This design was run with modified .lib files in place of the original ASAP7 PDK's. Gate delays, capacitances and power were changed (see the excerpt below), so these are not the results of the original ASAP7. The PDK's .lef, .gds and wire RC files are unchanged.

**config.mk**
```make
export PLATFORM = asap7
export DESIGN_NAME = spi_demux_router
export DESIGN_NICKNAME = d
export VERILOG_FILES = /design/src/rtl/spi_demux_router.sv
export SDC_FILE = /design/constraint.sdc
export NUM_CORES = 1
export LEC_CHECK = 0
export BUFFER_PORTS_ARGS = -buffer_cell BUFx2_ASAP7_75t_R
export CAP_MARGIN = 20
export CELL_PAD_IN_SITES_DETAIL_PLACEMENT = 1
export CELL_PAD_IN_SITES_GLOBAL_PLACEMENT = 2
export CORE_MARGIN = 1.2
export CORE_UTILIZATION = 33
export CORNER = TC
export CTS_CLUSTER_DIAMETER = 25
export CTS_CLUSTER_SIZE = 10
export DETAILED_ROUTE_END_ITERATION = 10
export PLACE_DENSITY_LB_ADDON = 0.15
export SETUP_SLACK_MARGIN = 15.0
export SYNTH_ARGS = -nofsm -noshare
export SYNTH_HDL_FRONTEND = slang
export SYNTH_SLANG_ARGS = --single-unit
export TC_NLDM_LIB_FILES = /design/modified/asap7sc7p5t_AO_RVT_TT_nldm_211120.lib /design/modified/asap7sc7p5t_INVBUF_RVT_TT_nldm_220122.lib /design/modified/asap7sc7p5t_OA_RVT_TT_nldm_211120.lib /design/modified/asap7sc7p5t_SIMPLE_RVT_TT_nldm_211120.lib /design/modified/asap7sc7p5t_SEQ_RVT_TT_nldm_220123.lib
```
**constraint.sdc**
```tcl
# times in ps, capacitances in fF
create_clock -name clk -period 220 [get_ports clk]
set_input_delay 22 -clock clk [delete_from_list [all_inputs] [get_ports clk]]
set_output_delay 22 -clock clk [all_outputs]
set_load 3 [all_outputs]
```
**src/rtl/spi_demux_router.sv**
```systemverilog
// -----------------------------------------------------------------------------
// spi_demux_router
//
// Purpose:
//   Registered 1:NCH demultiplexer for the SPI receive datapath. It takes a
//   valid/ready byte stream and steers each word into one of NCH single-entry
//   channel buffers. Each buffer has its own valid/ready handshake. A packet
//   (first word up to and including the word flagged `last`) is locked to the
//   channel selected on its first word. Words addressed to a channel index
//   >= NCH are accepted and discarded, and a saturating drop counter records
//   each one.
//
// Parameters:
//   DW   data word width
//   NCH  number of output channels (2..16)
//   SW   select width, 2**SW >= NCH
//
// Ports:
//   clk        clock, rising edge
//   rst_n      asynchronous active-low reset
//   in_data    input word
//   in_sel     destination channel, only looked at while idle
//   in_last    final word of a packet
//   in_valid   input word present
//   in_ready   input word accepted when high together with in_valid
//   out_data   channel k data at [k*DW +: DW]
//   out_last   per-channel last flag of the buffered word
//   out_valid  per-channel buffer full
//   out_ready  per-channel consumer ready
//   busy       high while a packet is locked
//   drop_cnt   saturating count of discarded out-of-range words
//
// Build option:
//   SPI_DEMUX_HIZ_EN  when defined, an empty channel drives its out_data slice
//                     and out_last bit to z (legacy shared-bus consumers).
//                     When undefined, an empty channel drives zeros.
// -----------------------------------------------------------------------------
module spi_demux_router #(
    parameter int DW  = 8,
    parameter int NCH = 2,
    parameter int SW  = 1
) (
    input  logic              clk,
    input  logic              rst_n,
    input  logic [DW-1:0]     in_data,
    input  logic [SW-1:0]     in_sel,
    input  logic              in_last,
    input  logic              in_valid,
    output logic              in_ready,
    output logic [NCH*DW-1:0] out_data,
    output logic [NCH-1:0]    out_last,
    output logic [NCH-1:0]    out_valid,
    input  logic [NCH-1:0]    out_ready,
    output logic              busy,
    output logic [7:0]        drop_cnt
);

    typedef enum logic {
        ST_IDLE = 1'b0,
        ST_LOCK = 1'b1
    } state_t;

    state_t          r_state;
    logic [SW-1:0]   r_cur_sel;
    logic            r_busy;
    logic [7:0]      r_drop_cnt;

    logic [SW-1:0]   w_target;
    logic [NCH-1:0]  w_hit;
    logic [NCH-1:0]  w_room;
    logic [NCH-1:0]  w_load;
    logic [NCH-1:0]  w_full;
    logic            w_in_range;
    logic            w_accept;

    // While a packet is locked the stored select wins; in_sel is ignored.
    assign w_target = (r_state == ST_LOCK) ? r_cur_sel : in_sel;

    // One-hot decode of the target. A select >= NCH matches no channel, so
    // the OR of the decode doubles as the in-range test.
    genvar gi;
    generate
        for (gi = 0; gi < NCH; gi = gi + 1) begin : g_decode
            assign w_hit[gi]  = (w_target == SW'(gi));
            // Room if empty, or if the consumer drains this very cycle.
            assign w_room[gi] = ~w_full[gi] | out_ready[gi];
        end
    endgenerate

    assign w_in_range = |w_hit;
    // Out-of-range words are always taken so they can be discarded.
    assign in_ready   = ~w_in_range | (|(w_hit & w_room));
    assign w_accept   = in_valid & in_ready;
    assign w_load     = w_hit & {NCH{w_accept}};

    // Packet-routing FSM; busy is registered alongside the state.
    always_ff @(posedge clk or negedge rst_n) begin
        if (!rst_n) begin
            r_state   <= ST_IDLE;
            r_cur_sel <= '0;
            r_busy    <= 1'b0;
        end else if (w_accept) begin
            case (r_state)
                ST_IDLE: begin
                    if (!in_last) begin
                        r_state   <= ST_LOCK;
                        r_cur_sel <= in_sel;
                        r_busy    <= 1'b1;
                    end
                end
                ST_LOCK: begin
                    if (in_last) begin
                        r_state <= ST_IDLE;
                        r_busy  <= 1'b0;
                    end
                end
                default: begin
                    r_state <= ST_IDLE;
                    r_busy  <= 1'b0;
                end
            endcase
        end
    end

    // Drop counter sticks at 255 rather than wrapping.
    always_ff @(posedge clk or negedge rst_n) begin
        if (!rst_n) begin
            r_drop_cnt <= 8'd0;
        end else if (w_accept && !w_in_range && (r_drop_cnt != 8'hFF)) begin
            r_drop_cnt <= r_drop_cnt + 8'd1;
        end
    end

    assign busy     = r_busy;
    assign drop_cnt = r_drop_cnt;

    // Per-channel one-entry buffers.
    generate
        for (gi = 0; gi < NCH; gi = gi + 1) begin : g_chan
            logic          r_full;
            logic          r_last;
            logic [DW-1:0] r_data;

            // A load takes priority over a drain, so a simultaneous
            // drain+load leaves the buffer full with the new word.
            always_ff @(posedge clk or negedge rst_n) begin
                if (!rst_n) begin
                    r_full <= 1'b0;
                    r_last <= 1'b0;
                    r_data <= '0;
                end else if (w_load[gi]) begin
                    r_full <= 1'b1;
                    r_last <= in_last;
                    r_data <= in_data;
                end else if (r_full && out_ready[gi]) begin
                    r_full <= 1'b0;
                end
            end

            assign w_full[gi]    = r_full;
            assign out_valid[gi] = r_full;

`ifdef SPI_DEMUX_HIZ_EN
            assign out_data[gi*DW +: DW] = r_full ? r_data : {DW{1'bz}};
            assign out_last[gi]          = r_full ? r_last : 1'bz;
`else
            assign out_data[gi*DW +: DW] = r_full ? r_data : {DW{1'b0}};
            assign out_last[gi]          = r_full & r_last;
`endif
        end
    endgenerate

endmodule

```
**asap7_excerpts/config.mk**
```make
# Excerpt of asap7/config.mk
# The design's config.mk overrides what is set with ?=.
export DONT_USE_CELLS          = *x1p*_ASAP7* *xp*_ASAP7*
export DONT_USE_CELLS          += SDF* ICG*
export IO_PLACER_H             ?= M4
export IO_PLACER_V             ?= M5
export PLACE_DENSITY ?= 0.60
export MIN_ROUTING_LAYER       ?= M2
export MIN_CLK_ROUTING_LAYER   ?= M4
export MAX_ROUTING_LAYER       ?= M7
```
**asap7_excerpts/tech.lef**
```lef
# Excerpt of asap7/lef/asap7_tech_1x_201209.lef
LAYER M1
  TYPE ROUTING ;
  DIRECTION VERTICAL ;
  PITCH 0.036 ;
  WIDTH 0.018 ;
END M1
LAYER M2
  TYPE ROUTING ;
  DIRECTION HORIZONTAL ;
  WIDTH 0.018 ;
  PITCH 0.045 0.036 ;
END M2
LAYER M3
  TYPE ROUTING ;
  DIRECTION VERTICAL ;
  PITCH 0.036 ;
  WIDTH 0.018 ;
END M3
LAYER M4
  TYPE ROUTING ;
  DIRECTION HORIZONTAL ;
  PITCH 0.048 ;
  WIDTH 0.024 ;
END M4
LAYER M5
  TYPE ROUTING ;
  DIRECTION VERTICAL ;
  PITCH 0.048 ;
  WIDTH 0.024 ;
END M5
LAYER M6
  TYPE ROUTING ;
  DIRECTION HORIZONTAL ;
  PITCH 0.064 ;
  WIDTH 0.032 ;
END M6
LAYER M7
  TYPE ROUTING ;
  DIRECTION VERTICAL ;
  PITCH 0.064 ;
  WIDTH 0.032 ;
  TYPE ROUTING ;
  DIRECTION VERTICAL ;
END M7
# Excerpt of asap7/lef/asap7sc7p5t_28_R_1x_220121a.lef
SITE asap7sc7p5t
  CLASS CORE ;
  SIZE 0.054 BY 0.270 ;
END asap7sc7p5t
```
**asap7_excerpts/setRC.tcl**
```tcl
# Excerpt of asap7/setRC.tcl
# kohm/um and fF/um, for estimates until the routed wires are extracted.
set_layer_rc -layer M2 -resistance 4.62311E-02 -capacitance 1.84542E-01
set_layer_rc -layer M3 -resistance 3.63251E-02 -capacitance 1.53955E-01
set_layer_rc -layer M4 -resistance 2.03083E-02 -capacitance 1.89434E-01
set_layer_rc -layer M5 -resistance 1.93005E-02 -capacitance 1.71593E-01
set_layer_rc -layer M6 -resistance 1.18619E-02 -capacitance 1.76146E-01
set_layer_rc -layer M7 -resistance 1.25311E-02 -capacitance 1.47030E-01
set_wire_rc -signal -resistance 3.23151E-02 -capacitance 1.73323E-01
set_wire_rc -clock -resistance 5.13971E-02 -capacitance 1.44549E-01
```
**asap7_excerpts/modified/cells.lib**
```liberty
/* modified .lib (not the original values) */
/* Excerpt of the modified library that the flow read. Cells: for some kinds of gate, the type with
   the most total area after synthesis of run 1. Some cells of the worst setup path after layout of
   run 1 are included. Some of that path's arcs have their delay table, with only the index points
   near the path's slews and loads. Where several tables fit an arc's edges, the slowest sets its
   delay; tables that set no delay on this path are left out. The other tables are samples, cut to
   their first index points. Units and nominal conditions, the same in each file, are given once.
   Everything else is left out. */
/* /design/modified/asap7sc7p5t_AO_RVT_TT_nldm_211120.lib (modified) */
library (asap7sc7p5t_AO_RVT_TT_nldm_211120) {
  delay_model : table_lookup;
  capacitive_load_unit (1,ff);
  leakage_power_unit : "1pW";
  time_unit : "1ps";
  voltage_unit : "1V";
  nom_voltage : 0.7;
  lu_table_template (delay_template_7x7_x1) {
    variable_1 : input_net_transition;
    variable_2 : total_output_net_capacitance;
  }
  cell (AO21x1_ASAP7_75t_R) {
    area : 0.08748;
    leakage_power () {
      value : 139.533;
    }
    pin (Y) {
      direction : output;
      function : "(A1 * A2) + (B)";
      max_capacitance : 46.08;
      timing () {
        related_pin : "A1";
        timing_sense : positive_unate;
        timing_type : combinational;
        cell_rise (delay_template_7x7_x1) {
          index_1 ("5, 10, 20");
          index_2 ("0.72, 1.44");
          values ( \
            "13.9677, 16.7091", \
            "14.8958, 17.6359", \
            "16.6006, 19.3436" \
          );
        }
      }
    }
    pin (A1) {
      direction : input;
      capacitance : 0.411459;
      rise_capacitance : 0.411459;
      fall_capacitance : 0.405134;
    }
    pin (A2) {
      direction : input;
      capacitance : 0.421815;
      rise_capacitance : 0.421815;
      fall_capacitance : 0.421511;
    }
    pin (B) {
      direction : input;
      capacitance : 0.422345;
      rise_capacitance : 0.417737;
      fall_capacitance : 0.422345;
    }
  }
}
/* /design/modified/asap7sc7p5t_INVBUF_RVT_TT_nldm_220122.lib (modified) */
library (asap7sc7p5t_INVBUF_RVT_TT_nldm_211120) {
  lu_table_template (delay_template_7x7_x1) {
    variable_1 : input_net_transition;
    variable_2 : total_output_net_capacitance;
  }
  cell (BUFx2_ASAP7_75t_R) {
    area : 0.0729;
    leakage_power () {
      value : 151.433;
    }
    pin (Y) {
      direction : output;
      function : "A";
      max_capacitance : 92.16;
    }
    pin (A) {
      direction : input;
      capacitance : 0.427423;
      rise_capacitance : 0.427423;
      fall_capacitance : 0.427384;
    }
  }
  cell (BUFx6f_ASAP7_75t_R) {
    area : 0.1458;
    pin (Y) {
      direction : output;
      function : "A";
      max_capacitance : 184.32;
      timing () {
        related_pin : "A";
        timing_sense : positive_unate;
        timing_type : combinational;
        cell_fall (delay_template_7x7_x1) {
          index_1 ("5, 10");
          index_2 ("2.88, 5.76, 11.52");
          values ( \
            "16.6486, 19.0095, 22.9573", \
            "18.5701, 20.933, 24.8888" \
          );
        }
      }
    }
    pin (A) {
      direction : input;
      capacitance : 0.962296;
      rise_capacitance : 0.961352;
      fall_capacitance : 0.962296;
    }
  }
  cell (INVx1_ASAP7_75t_R) {
    area : 0.04374;
    leakage_power () {
      value : 51.6704;
    }
    pin (Y) {
      direction : output;
      function : "!A";
      max_capacitance : 46.08;
      timing () {
        related_pin : "A";
        timing_sense : negative_unate;
        timing_type : combinational;
        cell_rise (delay_template_7x7_x1) {
          index_1 ("5, 10");
          index_2 ("0.72, 1.44");
          values ( \
            "7.04529, 10.0381", \
            "8.87335, 11.8482" \
          );
        }
      }
    }
    pin (A) {
      direction : input;
      capacitance : 0.508341;
      rise_capacitance : 0.508341;
      fall_capacitance : 0.508111;
    }
  }
}
/* /design/modified/asap7sc7p5t_OA_RVT_TT_nldm_211120.lib (modified) */
library (asap7sc7p5t_OA_RVT_TT_nldm_211120) {
  lu_table_template (delay_template_7x7_x1) {
    variable_1 : input_net_transition;
    variable_2 : total_output_net_capacitance;
  }
  power_lut_template (power_template_7x7_x1) {
    variable_1 : input_transition_time;
    variable_2 : total_output_net_capacitance;
  }
  cell (OA21x2_ASAP7_75t_R) {
    area : 0.10206;
    leakage_power () {
      value : 167.153;
    }
    pin (Y) {
      direction : output;
      function : "(A1 * B) + (A2 * B)";
      max_capacitance : 92.16;
      timing () {
        related_pin : "B";
        timing_sense : positive_unate;
        timing_type : combinational;
        when : "(A1 * !A2)";
        cell_fall (delay_template_7x7_x1) {
          index_1 ("10, 20, 40");
          index_2 ("1.44, 2.88, 5.76");
          values ( \
            "14.781, 17.1391, 21.2097", \
            "17.6229, 19.981, 24.0675", \
            "22.4317, 24.8794, 29.0383" \
          );
        }
      }
      internal_power () {
        related_pin : "B";
        when : "(!A1 * A2)";
        rise_power (power_template_7x7_x1) {
          index_1 ("5, 10");
          index_2 ("1.44, 2.88, 5.76");
          values ( \
            "0.187079, 0.196119, 0.205292", \
            "0.183091, 0.191859, 0.201265" \
          );
        }
      }
    }
    pin (A1) {
      direction : input;
      capacitance : 0.454841;
      rise_capacitance : 0.448659;
      fall_capacitance : 0.454841;
    }
    pin (A2) {
      direction : input;
      capacitance : 0.479611;
      rise_capacitance : 0.478818;
      fall_capacitance : 0.479611;
    }
    pin (B) {
      direction : input;
      capacitance : 0.469576;
      rise_capacitance : 0.469576;
      fall_capacitance : 0.463391;
    }
  }
}
/* /design/modified/asap7sc7p5t_SIMPLE_RVT_TT_nldm_211120.lib (modified) */
library (asap7sc7p5t_SIMPLE_RVT_TT_nldm_211120) {
  lu_table_template (delay_template_7x7_x1) {
    variable_1 : input_net_transition;
    variable_2 : total_output_net_capacitance;
  }
  power_lut_template (power_template_7x7_x1) {
    variable_1 : input_transition_time;
    variable_2 : total_output_net_capacitance;
  }
  cell (AND2x4_ASAP7_75t_R) {
    area : 0.1458;
    leakage_power () {
      value : 242.654;
    }
    pin (Y) {
      direction : output;
      function : "(A * B)";
      max_capacitance : 184.32;
      timing () {
        related_pin : "B";
        timing_sense : positive_unate;
        timing_type : combinational;
        cell_fall (delay_template_7x7_x1) {
          index_1 ("20, 40");
          index_2 ("2.88, 5.76, 11.52");
          values ( \
            "16.2739, 18.3844, 21.9143", \
            "20.6384, 22.7927, 26.4663" \
          );
        }
      }
    }
    pin (A) {
      direction : input;
      capacitance : 0.971679;
      rise_capacitance : 0.971679;
      fall_capacitance : 0.950133;
    }
    pin (B) {
      direction : input;
      capacitance : 0.937096;
      rise_capacitance : 0.936177;
      fall_capacitance : 0.937096;
    }
  }
  cell (NAND2x1_ASAP7_75t_R) {
    area : 0.08748;
    leakage_power () {
      value : 122.256;
    }
    pin (Y) {
      direction : output;
      function : "(!A) + (!B)";
      max_capacitance : 46.08;
      timing () {
        related_pin : "A";
        timing_sense : negative_unate;
        timing_type : combinational;
        cell_rise (delay_template_7x7_x1) {
          index_1 ("5, 10, 20");
          index_2 ("0.72, 1.44, 2.88");
          values ( \
            "8.19791, 10.5396, 15.107", \
            "9.55307, 11.9717, 16.5238", \
            "12.4431, 14.8161, 19.4246" \
          );
        }
      }
    }
    pin (A) {
      direction : input;
      capacitance : 0.910968;
      rise_capacitance : 0.910968;
      fall_capacitance : 0.877653;
    }
    pin (B) {
      direction : input;
      capacitance : 0.911105;
      rise_capacitance : 0.909736;
      fall_capacitance : 0.911105;
    }
  }
  cell (NOR2x1_ASAP7_75t_R) {
    area : 0.08748;
    leakage_power () {
      value : 69.7534;
    }
    pin (Y) {
      direction : output;
      function : "(!A * !B)";
      max_capacitance : 46.08;
      timing () {
        related_pin : "A";
        timing_sense : negative_unate;
        timing_type : combinational;
        cell_rise (delay_template_7x7_x1) {
          index_1 ("5, 10, 20");
          index_2 ("0.72, 1.44");
          values ( \
            "8.07165, 10.5117", \
            "9.37932, 11.8386", \
            "11.4555, 14.1921" \
          );
        }
      }
      internal_power () {
        related_pin : "B";
        rise_power (power_template_7x7_x1) {
          index_1 ("5, 10");
          index_2 ("0.72, 1.44");
          values ( \
            "0.275978, 0.281387", \
            "0.267228, 0.275551" \
          );
        }
      }
    }
    pin (A) {
      direction : input;
      capacitance : 0.761034;
      rise_capacitance : 0.732445;
      fall_capacitance : 0.761034;
    }
    pin (B) {
      direction : input;
      capacitance : 0.773057;
      rise_capacitance : 0.773057;
      fall_capacitance : 0.77118;
    }
  }
  cell (OR4x1_ASAP7_75t_R) {
    area : 0.10206;
    leakage_power () {
      value : 87.0504;
    }
    pin (Y) {
      direction : output;
      function : "(A) + (B) + (C) + (D)";
      max_capacitance : 46.08;
      timing () {
        related_pin : "B";
        timing_sense : positive_unate;
        timing_type : combinational;
        cell_fall (delay_template_7x7_x1) {
          index_1 ("5, 10");
          index_2 ("0.72, 1.44");
          values ( \
            "33.9946, 38.0222", \
            "35.0016, 39.0397" \
          );
        }
      }
    }
    pin (A) {
      direction : input;
      capacitance : 0.482902;
      rise_capacitance : 0.482902;
      fall_capacitance : 0.479923;
    }
    pin (B) {
      direction : input;
      capacitance : 0.447003;
      rise_capacitance : 0.43827;
      fall_capacitance : 0.447003;
    }
    pin (C) {
      direction : input;
      capacitance : 0.443699;
      rise_capacitance : 0.434993;
      fall_capacitance : 0.443699;
    }
    pin (D) {
      direction : input;
      capacitance : 0.459458;
      rise_capacitance : 0.449382;
      fall_capacitance : 0.459458;
    }
  }
  cell (TIEHIx1_ASAP7_75t_R) {
    area : 0.04374;
    leakage_power () {
      value : 1.10481;
    }
    pin (H) {
      direction : output;
      function : "1";
    }
  }
}
/* /design/modified/asap7sc7p5t_SEQ_RVT_TT_nldm_220123.lib (modified) */
library (asap7sc7p5t_SEQ_RVT_TT_nldm_220123) {
  lu_table_template (delay_template_7x7) {
    variable_1 : input_net_transition;
    variable_2 : total_output_net_capacitance;
  }
  power_lut_template (passive_power_template_7x1) {
    variable_1 : input_transition_time;
  }
  cell (DFFASRHQNx1_ASAP7_75t_R) {
    area : 0.37908;
    leakage_power () {
      value : 357.808;
    }
    pin (QN) {
      direction : output;
      function : "IQN";
      max_capacitance : 46.08;
      timing () {
        related_pin : "CLK";
        timing_sense : non_unate;
        timing_type : rising_edge;
        cell_fall (delay_template_7x7) {
          index_1 ("20, 40");
          index_2 ("2.88, 5.76");
          values ( \
            "62.9064, 74.5918", \
            "67.8373, 79.5262" \
          );
        }
      }
    }
    pin (CLK) {
      direction : input;
      capacitance : 0.328658;
      rise_capacitance : 0.328658;
      fall_capacitance : 0.327378;
      internal_power () {
        when : "(!D * !RESETN * !SETN * !QN)";
        rise_power (passive_power_template_7x1) {
          index_1 ("5, 10, 20");
          values ( \
            "0.363139, 0.359187, 0.35255" \
          );
        }
      }
    }
    pin (D) {
      direction : input;
      capacitance : 0.398792;
      rise_capacitance : 0.398792;
      fall_capacitance : 0.396716;
    }
    pin (RESETN) {
      direction : input;
      capacitance : 0.525251;
      rise_capacitance : 0.525251;
      fall_capacitance : 0.5235;
    }
    pin (SETN) {
      direction : input;
      capacitance : 0.766409;
      rise_capacitance : 0.76484;
      fall_capacitance : 0.766409;
    }
    ff (IQN,IQNN) {
      clear : "!SETN";
      clocked_on : "CLK";
      next_state : "!D";
      preset : "!RESETN";
    }
  }
}
```
(results with the modified .lib)
# Yosys cells after proc, flatten, opt, wreduce, memory -nomap -nowiden
# Index checks and enable logic that the tools add are counted.
# Widths: inputs -> output; s select.
dict set report totals {
  in_bits 15
  memories 0
  latchBits 0
  mem_bits_ro 0
  mem_bits_rw 0
  regBits 23
}
dict set report op_classes {
  mux 11
  n_lt_le_gt_ge 0
  bitwise_logic 12
  mul 0
  n_shift 0
  n_eq_ne 2
  addsub 0
  n_reduce_logical 7
  div_mod_pow 0
}
# operator count
set op_table {}
lappend op_table {{$mux 8} 2}
lappend op_table {{$mux 1} 8}
lappend op_table {{$reduce_and 3->1} 2}
lappend op_table {{$not 1->1} 5}
lappend op_table {{$and 2x2->2} 2}
lappend op_table {{$ne 2x2->1 const B} 2}
lappend op_table {{$reduce_bool 2->1} 2}
lappend op_table {{$and 1x1->1} 3}
lappend op_table {{$logic_and 1x1->1} 2}
lappend op_table {{$or 1x1->1} 2}
lappend op_table {{$pmux 1 s2} 1}
lappend op_table {{$reduce_or 2->1} 1}

# Depth between registers and ports, before layout
# Gate-level depths: netlist of run 1.
dict set report logic_depth {
  depth_word 7
  mapped_depth 6
}

# Least setup slack after synthesis of run 1
# No wires, ideal clock.
dict set report synth_timing {
  kind {register to register}
  startpoint {register r_state}
  endpoint {register r_cur_sel}
  arrival_ps 159.9
  required_time_ps 200.5
  stages_incl_launch_ff 6
  n_path_buf 1
  synth_period_minus_slack_ps 179.4
  setup_slack_ps 40.6
  setup_ps 19.5
  cell_sequence {DFFASRHQNx1 > NOR2x2 > OAI21x1 > BUFx6f > OR4x1 > OAI21x1}
}
dict set report synth_via {
  elab_chain_cells 6
}
# item line
set synth_rtl {}
lappend synth_rtl {{start, declared} 63} ;# state_t r_state;
lappend synth_rtl {{start signal, assigned} 99} ;# r_state <= ST_IDLE;
lappend synth_rtl {{start signal, assigned} 106} ;# r_state <= ST_LOCK;
lappend synth_rtl {{start signal, assigned} 113} ;# r_state <= ST_IDLE;
lappend synth_rtl {{$mux 1} 77} ;# assign w_target = (r_state == ST_LOCK) ? r_cur_sel : in_sel;
lappend synth_rtl {{$not 1->1} 84} ;# assign w_hit[gi] = (w_target == SW'(gi));
lappend synth_rtl {{$and 2x2->2} 92} ;# assign in_ready = ~w_in_range | (|(w_hit & w_room));
lappend synth_rtl {{$reduce_or 2->1} 92}
lappend synth_rtl {{$and 1x1->1} 93} ;# assign w_accept = in_valid & in_ready;
lappend synth_rtl {{$reduce_and 3->1 (no source line) *} n/a}
lappend synth_rtl {{end signal, assigned} 107} ;# r_cur_sel <= in_sel;
lappend synth_rtl {{end, declared} 64} ;# logic [SW-1:0] r_cur_sel;
# Every way passes the cells marked *; elsewhere a longest branch is shown, timed or not.
# A chain may end at the register's enable or synchronous reset.

# Final worst setup path of run 1
dict set report layout_timing {
  startpoint {register r_state}
  endpoint {output port in_ready}
}
dict set report layout_via {
  elab_chain_cells 4
}
# item line
set layout_rtl {}
lappend layout_rtl {{$mux 1 *} 77}
lappend layout_rtl {{$not 1->1} 84}
lappend layout_rtl {{$and 2x2->2 *} 92}
lappend layout_rtl {{$reduce_or 2->1 *} 92}
lappend layout_rtl {{end, declared} 49} ;# output logic in_ready,
# Marked as above.

# Cells and area after synthesis of run 1, for the excerpt's cell types
# cell_type count total_area_um2
set synth_cell_usage {}
lappend synth_cell_usage {DFFASRHQNx1 23 8.719}
lappend synth_cell_usage {NOR2x1 29 2.537}
lappend synth_cell_usage {OA21x2 14 1.429}
lappend synth_cell_usage {BUFx2 17 1.239}
lappend synth_cell_usage {AO21x1 10 0.875}
lappend synth_cell_usage {NAND2x1 10 0.875}
lappend synth_cell_usage {INVx1 7 0.306}
lappend synth_cell_usage {BUFx6f 2 0.292}
lappend synth_cell_usage {OR4x1 2 0.204}
lappend synth_cell_usage {AND2x4 1 0.146}
lappend synth_cell_usage {TIEHIx1 1 0.044}
lappend synth_cell_usage {{other types (9)} 18 2.027}
lappend synth_cell_usage {total 134 18.692}

# Cell delays on the worst setup path of the routed design of run 1
# With extracted wires. A load is pins plus wire; the timer also models wire resistance, so a delay can differ from the table's value at that load.
dict set report layout_launch {
  kind {register to output}
  launch_clk_at_ps 45.9
}
# cell_type arc edge_in_out wire_delay_in_ps in_slew_ps fanout output_load_fF arc_delay_ps
set layout_arcs {}
lappend layout_arcs {DFFASRHQNx1 CLK->QN rise->fall 0.0 31.9 3 3.06 66.5}
lappend layout_arcs {AND2x4 B->Y fall->fall 0.2 34.6 2 1.20 18.2}
lappend layout_arcs {OR4x1 B->Y fall->fall 0.1 5.3 1 0.52 32.9}
lappend layout_arcs {OA21x2 B->Y fall->fall 0.0 12.3 1 1.16 14.9}
lappend layout_arcs {BUFx6f A->Y fall->fall 0.1 8.1 1 3.32 18.0}
dict set report layout_capture {
  arrival_ps 197.4
  required_time_ps 198.0
  setup_slack_ps 0.6
}

(results with the modified .lib)
==> results of run 1 <==
==> synthesized netlist by cell type (all sizes together) <==
master,instances
NAND2,10
INV,7
TIEHI,1
OR4,2
DFFASRHQN,23
OAI21,3
AOI211,1
BUF,26
AND2,1
OA21,14
OR3,1
OR2,1
OA211,2
TIELO,1
NOR3,1
AO21,10
NOR2,30
==> timing repair <==
item / 4_1_cts / 5_1_grt
pin swaps: 10 / 5
endpoints found under the setup margin: 11 / 35
resized for setup: 7 / 28
setup buffers: 6 / 4
hold buffers: 12 / 1
endpoints found under the hold margin: 44 / 1
gates cloned: 0 / 3
==> cells by family after synthesis <==
kind of cell           after synthesis  synth area share
AO/OA/AOI/OAI                       30            0.1638
buffers and inverters               33            0.1310
flip-flops                          23            0.4665
AND/OR/NAND/NOR                     46            0.2340
other                                2          0.004680
==> how the worst max path moves through the flow <==
stage	startpoint	endpoint	slack, ps	depth (start not counted)
6_report	r_state	in_ready	0.6	4
5_1_grt	r_state	in_ready	-8	4
4_1_cts	r_state	in_ready	-1	4
3_5_place_dp	r_state	busy	37	4
3_3_place_gp	r_state	busy	40	4
2_1_floorplan	r_state	r_cur_sel	41	5
==> metal layers <==
layer	vias to the layer above	routed length (µm)
M6	0	0
M7	-	0
M4	22	41
M3	76	198
M1	518	-
M5	0	18
M2	715	163
==> per-stage QoR <==
| step | std cells | utilization | TNS, ps | worst slack, ps | cell area, µm² |
|---|---|---|---|---|---|
| 2_1_floorplan | 163 | - | 0 | 40.64 | 19.96 |
| 3_3_place_gp | 230 | 0.4112 | 0 | 40.50 | 22.34 |
| 3_5_place_dp | 230 | 0.4112 | 0 | 36.77 | 22.34 |
| 4_1_cts | 252 | 0.4469 | -1.394 | -1.394 | 24.28 |
| 5_1_grt | 260 | 0.4796 | -11.75 | -7.908 | 26.05 |
| 6_report | 260 | 0.4796 | 0 | 0.6237 | 26.05 |
==> cell type report <==
cell class	instances	area share
clock buffer	4	0.01119
tap	54	0.06044
sequential	23	0.3346
inverter	7	0.01231
timing repair buffer	64	0.2238
tie	31	0.05204
multi-input combinational	77	0.3055
==> registers in the layout, indices dropped and copies added (netlist names) <==
register       count
g_chan.r_last      2
g_chan.r_data     16
g_chan.r_full      2
r_cur_sel          1
r_state            1
busy               1
==> worst min-delay path: stages <==
cell	delay [ps]
BUFx2	18
INVx1	8
OR4x1	16
OAI21x1	6
==> report_power, final <==
group | internal [mW] | switching, mW | leakage [nW] | total (mW)
clock | 0.0184 | 0.0285 | 0.303 | 0.0469
sequential | 0.284 | 0.0516 | 5.06 | 0.335
combinational | 0.247 | 0.183 | 15.9 | 0.430
total | 0.549 | 0.263 | 21.2 | 0.812
==> flow_summary.ini, run 1 <==
[timing]
slew_headroom = 0.7420
finalHoldViolations = 0
fmax_mhz = 4558
skew_ps = 3.314
fin_crit_ps = 219.4
tightestPinTransition_ps = 82.57
setup_viol = 0
rsz0062_at_grt = yes
post-route-period-util = 0.9972
slew_violations = 0
hold_ws_ps = 6.287

[worst_setup_path]
worstPathMaxFanout = 3
reg2reg_from = r_state
r2r-end = r_cur_sel
worst_path_largest_cell_delay_ps = 67
end_kind = output pin
required_ps = 198
ff2ff_path_depth = 7
r2r_slack_ps = 4
worst_path_dominant_cell_family = flip-flops
path_cells = AND2x4 > OR4x1 > OA21x2 > BUFx6f
worstSetupPathType = reg -> out
crit_arrival_ps = 197
cp_slowest_cell = DFFASRHQNx1
cp-start-kind = flip-flop
crit_buf_inv = 1

[die]
die_h_um = 9.926
die_w_um = 9.926
die_area_um2 = 98.53
fp-row-count = 27
start_util = 0.3441
io-pin-count = 45
core_um2 = 54.33

[global_routing]
use_m3 = 0.09549
grt_usage = 0.04939
grt_util_m4 = 0.02303
m2_usage = 0.1026
grt_pass1_vias = 1302
gr-total-overflow = 0
grt_max_degree = 24
grt_pass1_wl_um = 615
globalRoute.busiestLayer = M2

[cells_and_area]
diodes = 0
fin_nets = 222
area_growth_pct = 39.39
multi_input_area_um2 = 7.961
n_fill_cell = 393
drive_gt1_frac = 0.4563
mostFrequentLayoutCells = 42 x BUFx2, 26 x NOR2x1, 23 x DFFASRHQNx1, 23 x TIEHIx1, 14 x OA21x2
regArea_um2 = 8.719
final_common_cell = BUFx2

[hold_path]
hp-class = in -> reg
holdPathEnd = r_cur_sel
worstHoldStart = in_sel
hold_depth = 4

[power_and_ir_drop]
ir_drop_mv = 5.121
power_leakage_nw = 21.23
power_density_nw_per_um2 = 31170
p_total_mw = 0.8121

[synthesis]
ys_seq_area_frac = 0.4665
yosys.area.top_type_share = 0.4665
synth-seq-cells = 23
synth_area_leaders = DFFASRHQNx1 47%, NOR2x1 14%, OA21x2 7.6%
synth_area_per_cell_um2 = 0.1395
synth_cell_types = 20
synth_largest_area_cell = DFFASRHQNx1
netlist_instances = 134
yosysWarnings = 1
synth_area_um2 = 18.69

[drt]
vias = 1331
avgViaCountPerCell = 5.119
ant_nets = 0
drtIter0Drc = 24
dr.pass1.iters = 2
finalWirelength_um = 421
wl_per_cell_um = 1.619
drc = 0

[placement]
dp_hpwl_um = 289.1
place.gp.congestion = 0.5259
io_buffers = 36

[clocking]
htree_levels = 1
cts_root_buffer = BUFx2
clock_sinks = 23
cts-buffers-inserted = 3
clock_latency_ps = 46
tritoncts = built
clockBufferDepth = 2
clkTransAtPathRegs_ps = 32

[outcome]
status = finished, final reports clean

[job]
drv_cap = 0
Note: power is estimated with default switching activity, not from simulation.
==> run 2: changes to the inputs <==
--- a/config.mk
+++ b/config.mk
@@ -5,16 +5,18 @@
 export SDC_FILE = /design/constraint.sdc
 export NUM_CORES = 1
 export LEC_CHECK = 0
+export ABC_AREA = 1
 export BUFFER_PORTS_ARGS = -buffer_cell BUFx2_ASAP7_75t_R
 export CAP_MARGIN = 20
 export CELL_PAD_IN_SITES_DETAIL_PLACEMENT = 1
 export CELL_PAD_IN_SITES_GLOBAL_PLACEMENT = 2
 export CORE_MARGIN = 1.2
-export CORE_UTILIZATION = 33
+export CORE_UTILIZATION = 36
 export CORNER = TC
 export CTS_CLUSTER_DIAMETER = 25
 export CTS_CLUSTER_SIZE = 10
 export DETAILED_ROUTE_END_ITERATION = 10
+export GPL_TIMING_DRIVEN = 0
 export PLACE_DENSITY_LB_ADDON = 0.15
 export SETUP_SLACK_MARGIN = 15.0
 export SYNTH_ARGS = -nofsm -noshare
==> constraint.sdc (replaced) <==
# times in ps, capacitances in fF
create_clock -name clk -period 270 [get_ports clk]
set_input_delay 27 -clock clk [delete_from_list [all_inputs] [get_ports clk]]
set_output_delay 27 -clock clk [all_outputs]
set_load 3 [all_outputs]
(results with the modified .lib)
==> flow_summary.ini, run 2 <==
[clocking]
clock_sinks = 23
clkTransAtPathRegs_ps = 36
cts_root_buffer = BUFx2
cts_resized = 0
htree_levels = 1
clock_latency_ps = 49
clockBufferDepth = 2
cts-buffers-inserted = 3
tritoncts = built

[timing]
setup_viol = 0
rsz0062_at_grt = no
slew_headroom = 0.7252
fmax_mhz = 4292
skew_ps = 4.191
tightestPinTransition_ps = 87.92
finalHoldViolations = 0
hold_ws_ps = 3.556
slew_violations = 0
post-route-period-util = 0.8628
fin_crit_ps = 233.0
tns_ps = 0

[worst_setup_path]
crit_arrival_ps = 206
crit_end = out_valid[1]
required_ps = 243
cp-start-kind = flip-flop
cp-startpoint = g_chan[1].r_full
r2r_slack_ps = 42
end_kind = output pin
reg2reg_from = r_state
worstPathMaxFanout = 10
worstSetupPathType = reg -> out
r2r-end = g_chan[0].r_data[7]
ff2ff_path_depth = 9

[synthesis]
yosysWarnings = 1
synth_largest_area_cell = DFFASRHQNx1
synthArstFlopShare = 1.000
synth_area_per_cell_um2 = 0.1353
synth_cell_types = 20
synth_area_leaders = DFFASRHQNx1 42%, NOR2x1 17%, AO21x1 8.5%
synth_xor_area_frac = 0.007796
netlist_instances = 152
synth_top_cells_by_count = 40 x NOR2x1, 23 x DFFASRHQNx1, 20 x AO21x1
yosys.area.top_type_share = 0.4238
yosysMostFrequentCell = NOR2x1
synth_area_um2 = 20.57
synth-seq-cells = 23
yosys.area_share.simple = 0.2466
ys_seq_area_frac = 0.4238
synth_comb_area_leader = simple AND/OR/NAND/NOR gates
synth_compound_area_frac = 0.1304
synthFlopType = DFFASRHQNx1
synth_adder_area_share = 0

[job]
drv_cap = 0

[power_and_ir_drop]
power_density_nw_per_um2 = 25610
ir_drop_mv = 3.940
power_leakage_nw = 19.99
p_total_mw = 0.6813

[die]
die_area_um2 = 99.18
io-pin-count = 45
die_h_um = 9.959
fp-row-count = 27
core_um2 = 54.72
die_w_um = 9.959
start_util = 0.3760

[placement]
io_buffers = 36
dp_hpwl_um = 334.7
place.gp.congestion = 0.5089
place_inst = 271

[global_routing]
grt_pass1_vias = 1514
grt_max_degree = 24
gr-total-overflow = 0
grt_usage = 0.05689
grt_pass1_wl_um = 710

[cells_and_area]
n_fill_cell = 403
final_cells = 279
reg.largest.list = g_chan.r_data (16), g_chan.r_full (2), g_chan.r_last (2)
top_register = g_chan.r_data
diodes = 0
mostFrequentLayoutCells = 57 x BUFx2, 40 x NOR2x1, 23 x DFFASRHQNx1, 23 x TIEHIx1, 20 x AO21x1
area_growth_pct = 29.34
fin_nets = 241
largest_register_ffs = 16
drive_gt1_frac = 0.3911
final_common_cell = BUFx2

[drt]
finalWirelength_um = 432
drtIter0Drc = 24
avgViaCountPerCell = 5.032
ant_nets = 0
dr.pass1.iters = 3
vias = 1404
wl_per_cell_um = 1.548
drc = 0

[outcome]
status = finished, final reports clean

[hold_path]
hp-class = in -> reg
-- run 2: where the power goes --
part	internal (mW)	leakage, nW	switching (mW)
clock	0.0125	0.279	0.0261
combinational	0.224	14.8	0.159
sequential	0.227	4.86	0.0321
-- run 2: worst max-delay path, cell delays in order, from the launching register on --
cell         delay, ps
DFFASRHQNx1         58
BUFx2               41
INVx1               15
BUFx2               20
BUFx2               23
-- run 2: layer usage --
metal / routed length (µm) / track usage / share of wire
M6: 0 / 0 / 0
M2: 167 / 0.1114 / 0.39
M4: 16 / 0.01357 / 0.037
M3: 224 / 0.1264 / 0.52
M7: 0 / 0 / 0
M5: 23 / 0.02221 / 0.053
-- run 2: cell families after synthesis --
group                  Yosys count
AO/OA/AOI/OAI                   28
XOR/XNOR                         1
buffers and inverters           45
flip-flops                      23
other                            2
AND/OR/NAND/NOR                 53
-- run 2: worst min path at each step --
stage | to | slack [ps] | start | depth (start not counted)
2_1_floorplan | busy | 9 | rst_n | 0
4_1_cts | busy | 3 | in_valid | 4
3_3_place_gp | r_state | 46 | in_last | 2
5_1_grt | busy | 2 | in_valid | 4
3_5_place_dp | r_state | 47 | in_last | 2
6_report | busy | 4 | in_valid | 4
-- run 2: final cells by class --
class / count / area (µm²) / share of cell area
tie: 31 / 1.356 / 0.05096
timing repair buffer: 40 / 2.916 / 0.1096
tap: 54 / 1.575 / 0.05918
clock buffer: 3 / 0.2187 / 0.008219
buffer: 35 / 3.324 / 0.1249
multi-input combinational: 82 / 7.917 / 0.2975
inverter: 10 / 0.5249 / 0.01973
sequential: 23 / 8.719 / 0.3277
clock inverter: 1 / 0.05832 / 0.002192
-- run 2: what timing repair did --
action / 4_1_cts / 5_1_grt
setup buffers: 0 / 0
hold buffers: 4 / 0
setup endpoints to repair: 0 / 0
endpoints found under the hold margin: 25 / 0
-- run 2: per-stage QoR --
step / setup slack, ps / util / instance area [µm²]
2_1_floorplan: 63.36 / - / 21.84
5_1_grt: 25.57 / 0.4863 / 26.61
3_3_place_gp: 47.81 / 0.4759 / 26.04
6_report: 37.03 / 0.4863 / 26.61
3_5_place_dp: 45.85 / 0.4759 / 26.04
4_1_cts: 33.42 / 0.4863 / 26.61
==> run 3: changes to the inputs <==
--- a/config.mk
+++ b/config.mk
@@ -11,7 +11,7 @@
 export CELL_PAD_IN_SITES_DETAIL_PLACEMENT = 1
 export CELL_PAD_IN_SITES_GLOBAL_PLACEMENT = 2
 export CORE_MARGIN = 1.2
-export CORE_UTILIZATION = 36
+export CORE_UTILIZATION = 30
 export CORNER = TC
 export CTS_CLUSTER_DIAMETER = 25
 export CTS_CLUSTER_SIZE = 10
==> constraint.sdc (replaced) <==
# times in ps, capacitances in fF
create_clock -name clk -period 210 [get_ports clk]
set_input_delay 21 -clock clk [delete_from_list [all_inputs] [get_ports clk]]
set_output_delay 21 -clock clk [all_outputs]
set_load 3 [all_outputs]
(results with the modified .lib)
==> flow_summary.ini, run 3 (same netlist as run 2, synthesis figures left out) <==
[cells_and_area]
diodes = 0
fin_area_um2 = 31.10
final_common_cell = BUFx2
final_cells = 296
area_growth_pct = 51.17
mostFrequentLayoutCells = 45 x BUFx2, 30 x BUFx6f, 23 x NOR2x2, 23 x DFFASRHQNx1, 23 x TIEHIx1
reg.largest.list = g_chan.r_data (16), g_chan.r_full (2), g_chan.r_last (2)
drive_gt1_frac = 0.5085
largest_register_ffs = 16
top_register = g_chan.r_data
fin_nets = 252

[timing]
fin_crit_ps = 218.4
skew_ps = 3.460
tightestPinTransition_ps = 80.99
fmax_mhz = 4578
finalHoldViolations = 0
setup_viol = 2
rsz0062_at_grt = yes
post-route-period-util = 1.040
slew_violations = 0
worst_slack_ps = -8.442
slew_headroom = 0.7469

[placement]
place_inst = 277
io_buffers = 36
dp_hpwl_um = 323.3
dpl_cell_area_um2 = 26.21
place.gp.congestion = 0.5002

[worst_setup_path]
worstSetupPathType = reg -> out
cp-start-kind = flip-flop
worstPathMaxFanout = 6
end_kind = output pin
required_ps = 189
crit_arrival_ps = 197

[drt]
drc = 0
m3_length_um = 235
wl_m4_um = 30
dr.pass1.iters = 2
drtIter0Drc = 6
vias = 1461
wl_per_cell_um = 1.534
finalWirelength_um = 454
avgViaCountPerCell = 4.936
drt-m2-wl_um = 172
ant_nets = 0

[global_routing]
grt_usage = 0.05038
grt_pass1_wl_um = 736
grt_max_degree = 21
gr-total-overflow = 0
grt_pass1_vias = 1584

[power_and_ir_drop]
ir_drop_mv = 5.363
p_total_mw = 1.001
power_density_nw_per_um2 = 32180
power_leakage_nw = 28.63

[die]
fp-row-count = 30
die_w_um = 10.68
core_um2 = 66.48
io-pin-count = 45
start_util = 0.3094
die_area_um2 = 114.1
die_h_um = 10.68

[clocking]
clock_latency_ps = 47
htree_levels = 1
clock_sinks = 23
cts-buffers-inserted = 3
clkTransAtPathRegs_ps = 34
tritoncts = built
clockBufferDepth = 2
cts_root_buffer = BUFx2

[job]
drv_cap = 0

[outcome]
status = complete, but fails checks
violations = setup timing

[hold_path]
hp-class = in -> reg
run 3: cell types whose count changed in the layout (fill, tap and decap cells not counted), sizes merged:
cell | previous run | this run
BUF | 78 | 90
INV | 11 | 10
run 3: area by class of cell:
cell class                      count  area [µm²]
Fill cell                         457       35.39
Multi-Input combinational cell     82       9.025
Sequential cell                    23       8.719
Timing Repair Buffer               71       7.567
Buffer                             15       1.808
Tap cell                           60       1.750
Tie cell                           31       1.356
Inverter                           10      0.5832
Clock buffer                        4      0.2916
run 3: path summary, 6_finish.rpt:
| path | from | end | slack, ps | depth (start not counted) |
|---|---|---|---|---|
| min in group asynchronous | rst_n | g_chan[1].r_data[6] | 13 | 3 |
| hold / removal | in_data[5] | g_chan[1].r_data[5] | 6 | 3 |
| setup reg to reg | r_state | g_chan[0].r_data[7] | -2 | 9 |
| hold reg to reg | busy | busy | 54 | 3 |
| setup / recovery | r_state | in_ready | -8 | 6 |
| max in group asynchronous | rst_n | g_chan[1].r_data[3] | 138 | 4 |
run 3: repair_timing:
action | CTS | global route
gates cloned | 3 | 0
setup buffers | 10 | 8
hold buffers | 15 | 0
gates resized for setup | 71 | 23
endpoints found under the hold margin | 43 | 0
endpoints found under the setup margin | 39 | 39
pin swaps | 10 | 9
run 3: power breakdown:
group,switching [mW],total (mW),leakage (nW),internal (mW)
Clock,0.0319,0.0512,0.303,0.0193
Sequential,0.0580,0.350,4.86,0.292
Combinational,0.231,0.599,23.5,0.369
run 3: metal layers:
metal,vias up,global-route usage,share of wire
M7,-,0,0
M6,0,0,0
M5,0,0.01563,0.035
M4,29,0.01650,0.066
M3,62,0.1058,0.52
M2,795,0.1062,0.38
M1,575,-,-
run 3: worst max-delay path, cell delays in order, from the launching register on:
cell and delay [ps]:
DFFASRHQNx1 61, BUFx12f 26, INVx5 8, NOR2x2 6, OAI21x1 17, NAND2x1 10, BUFx6f 19
run 3: per-stage QoR:
step                      setup slack (ps)  utilization  setup TNS [ps]  hold slack (ps)
after floorplan                      3.377            -               0            2.588
after global placement              -11.90       0.3943          -22.08            40.27
after detailed placement            -13.56       0.3943          -31.68            40.16
after CTS                           -11.30       0.4421          -44.61            5.252
after global routing                -17.15       0.4678          -113.3            3.201
final                               -8.442       0.4678          -10.02            5.885
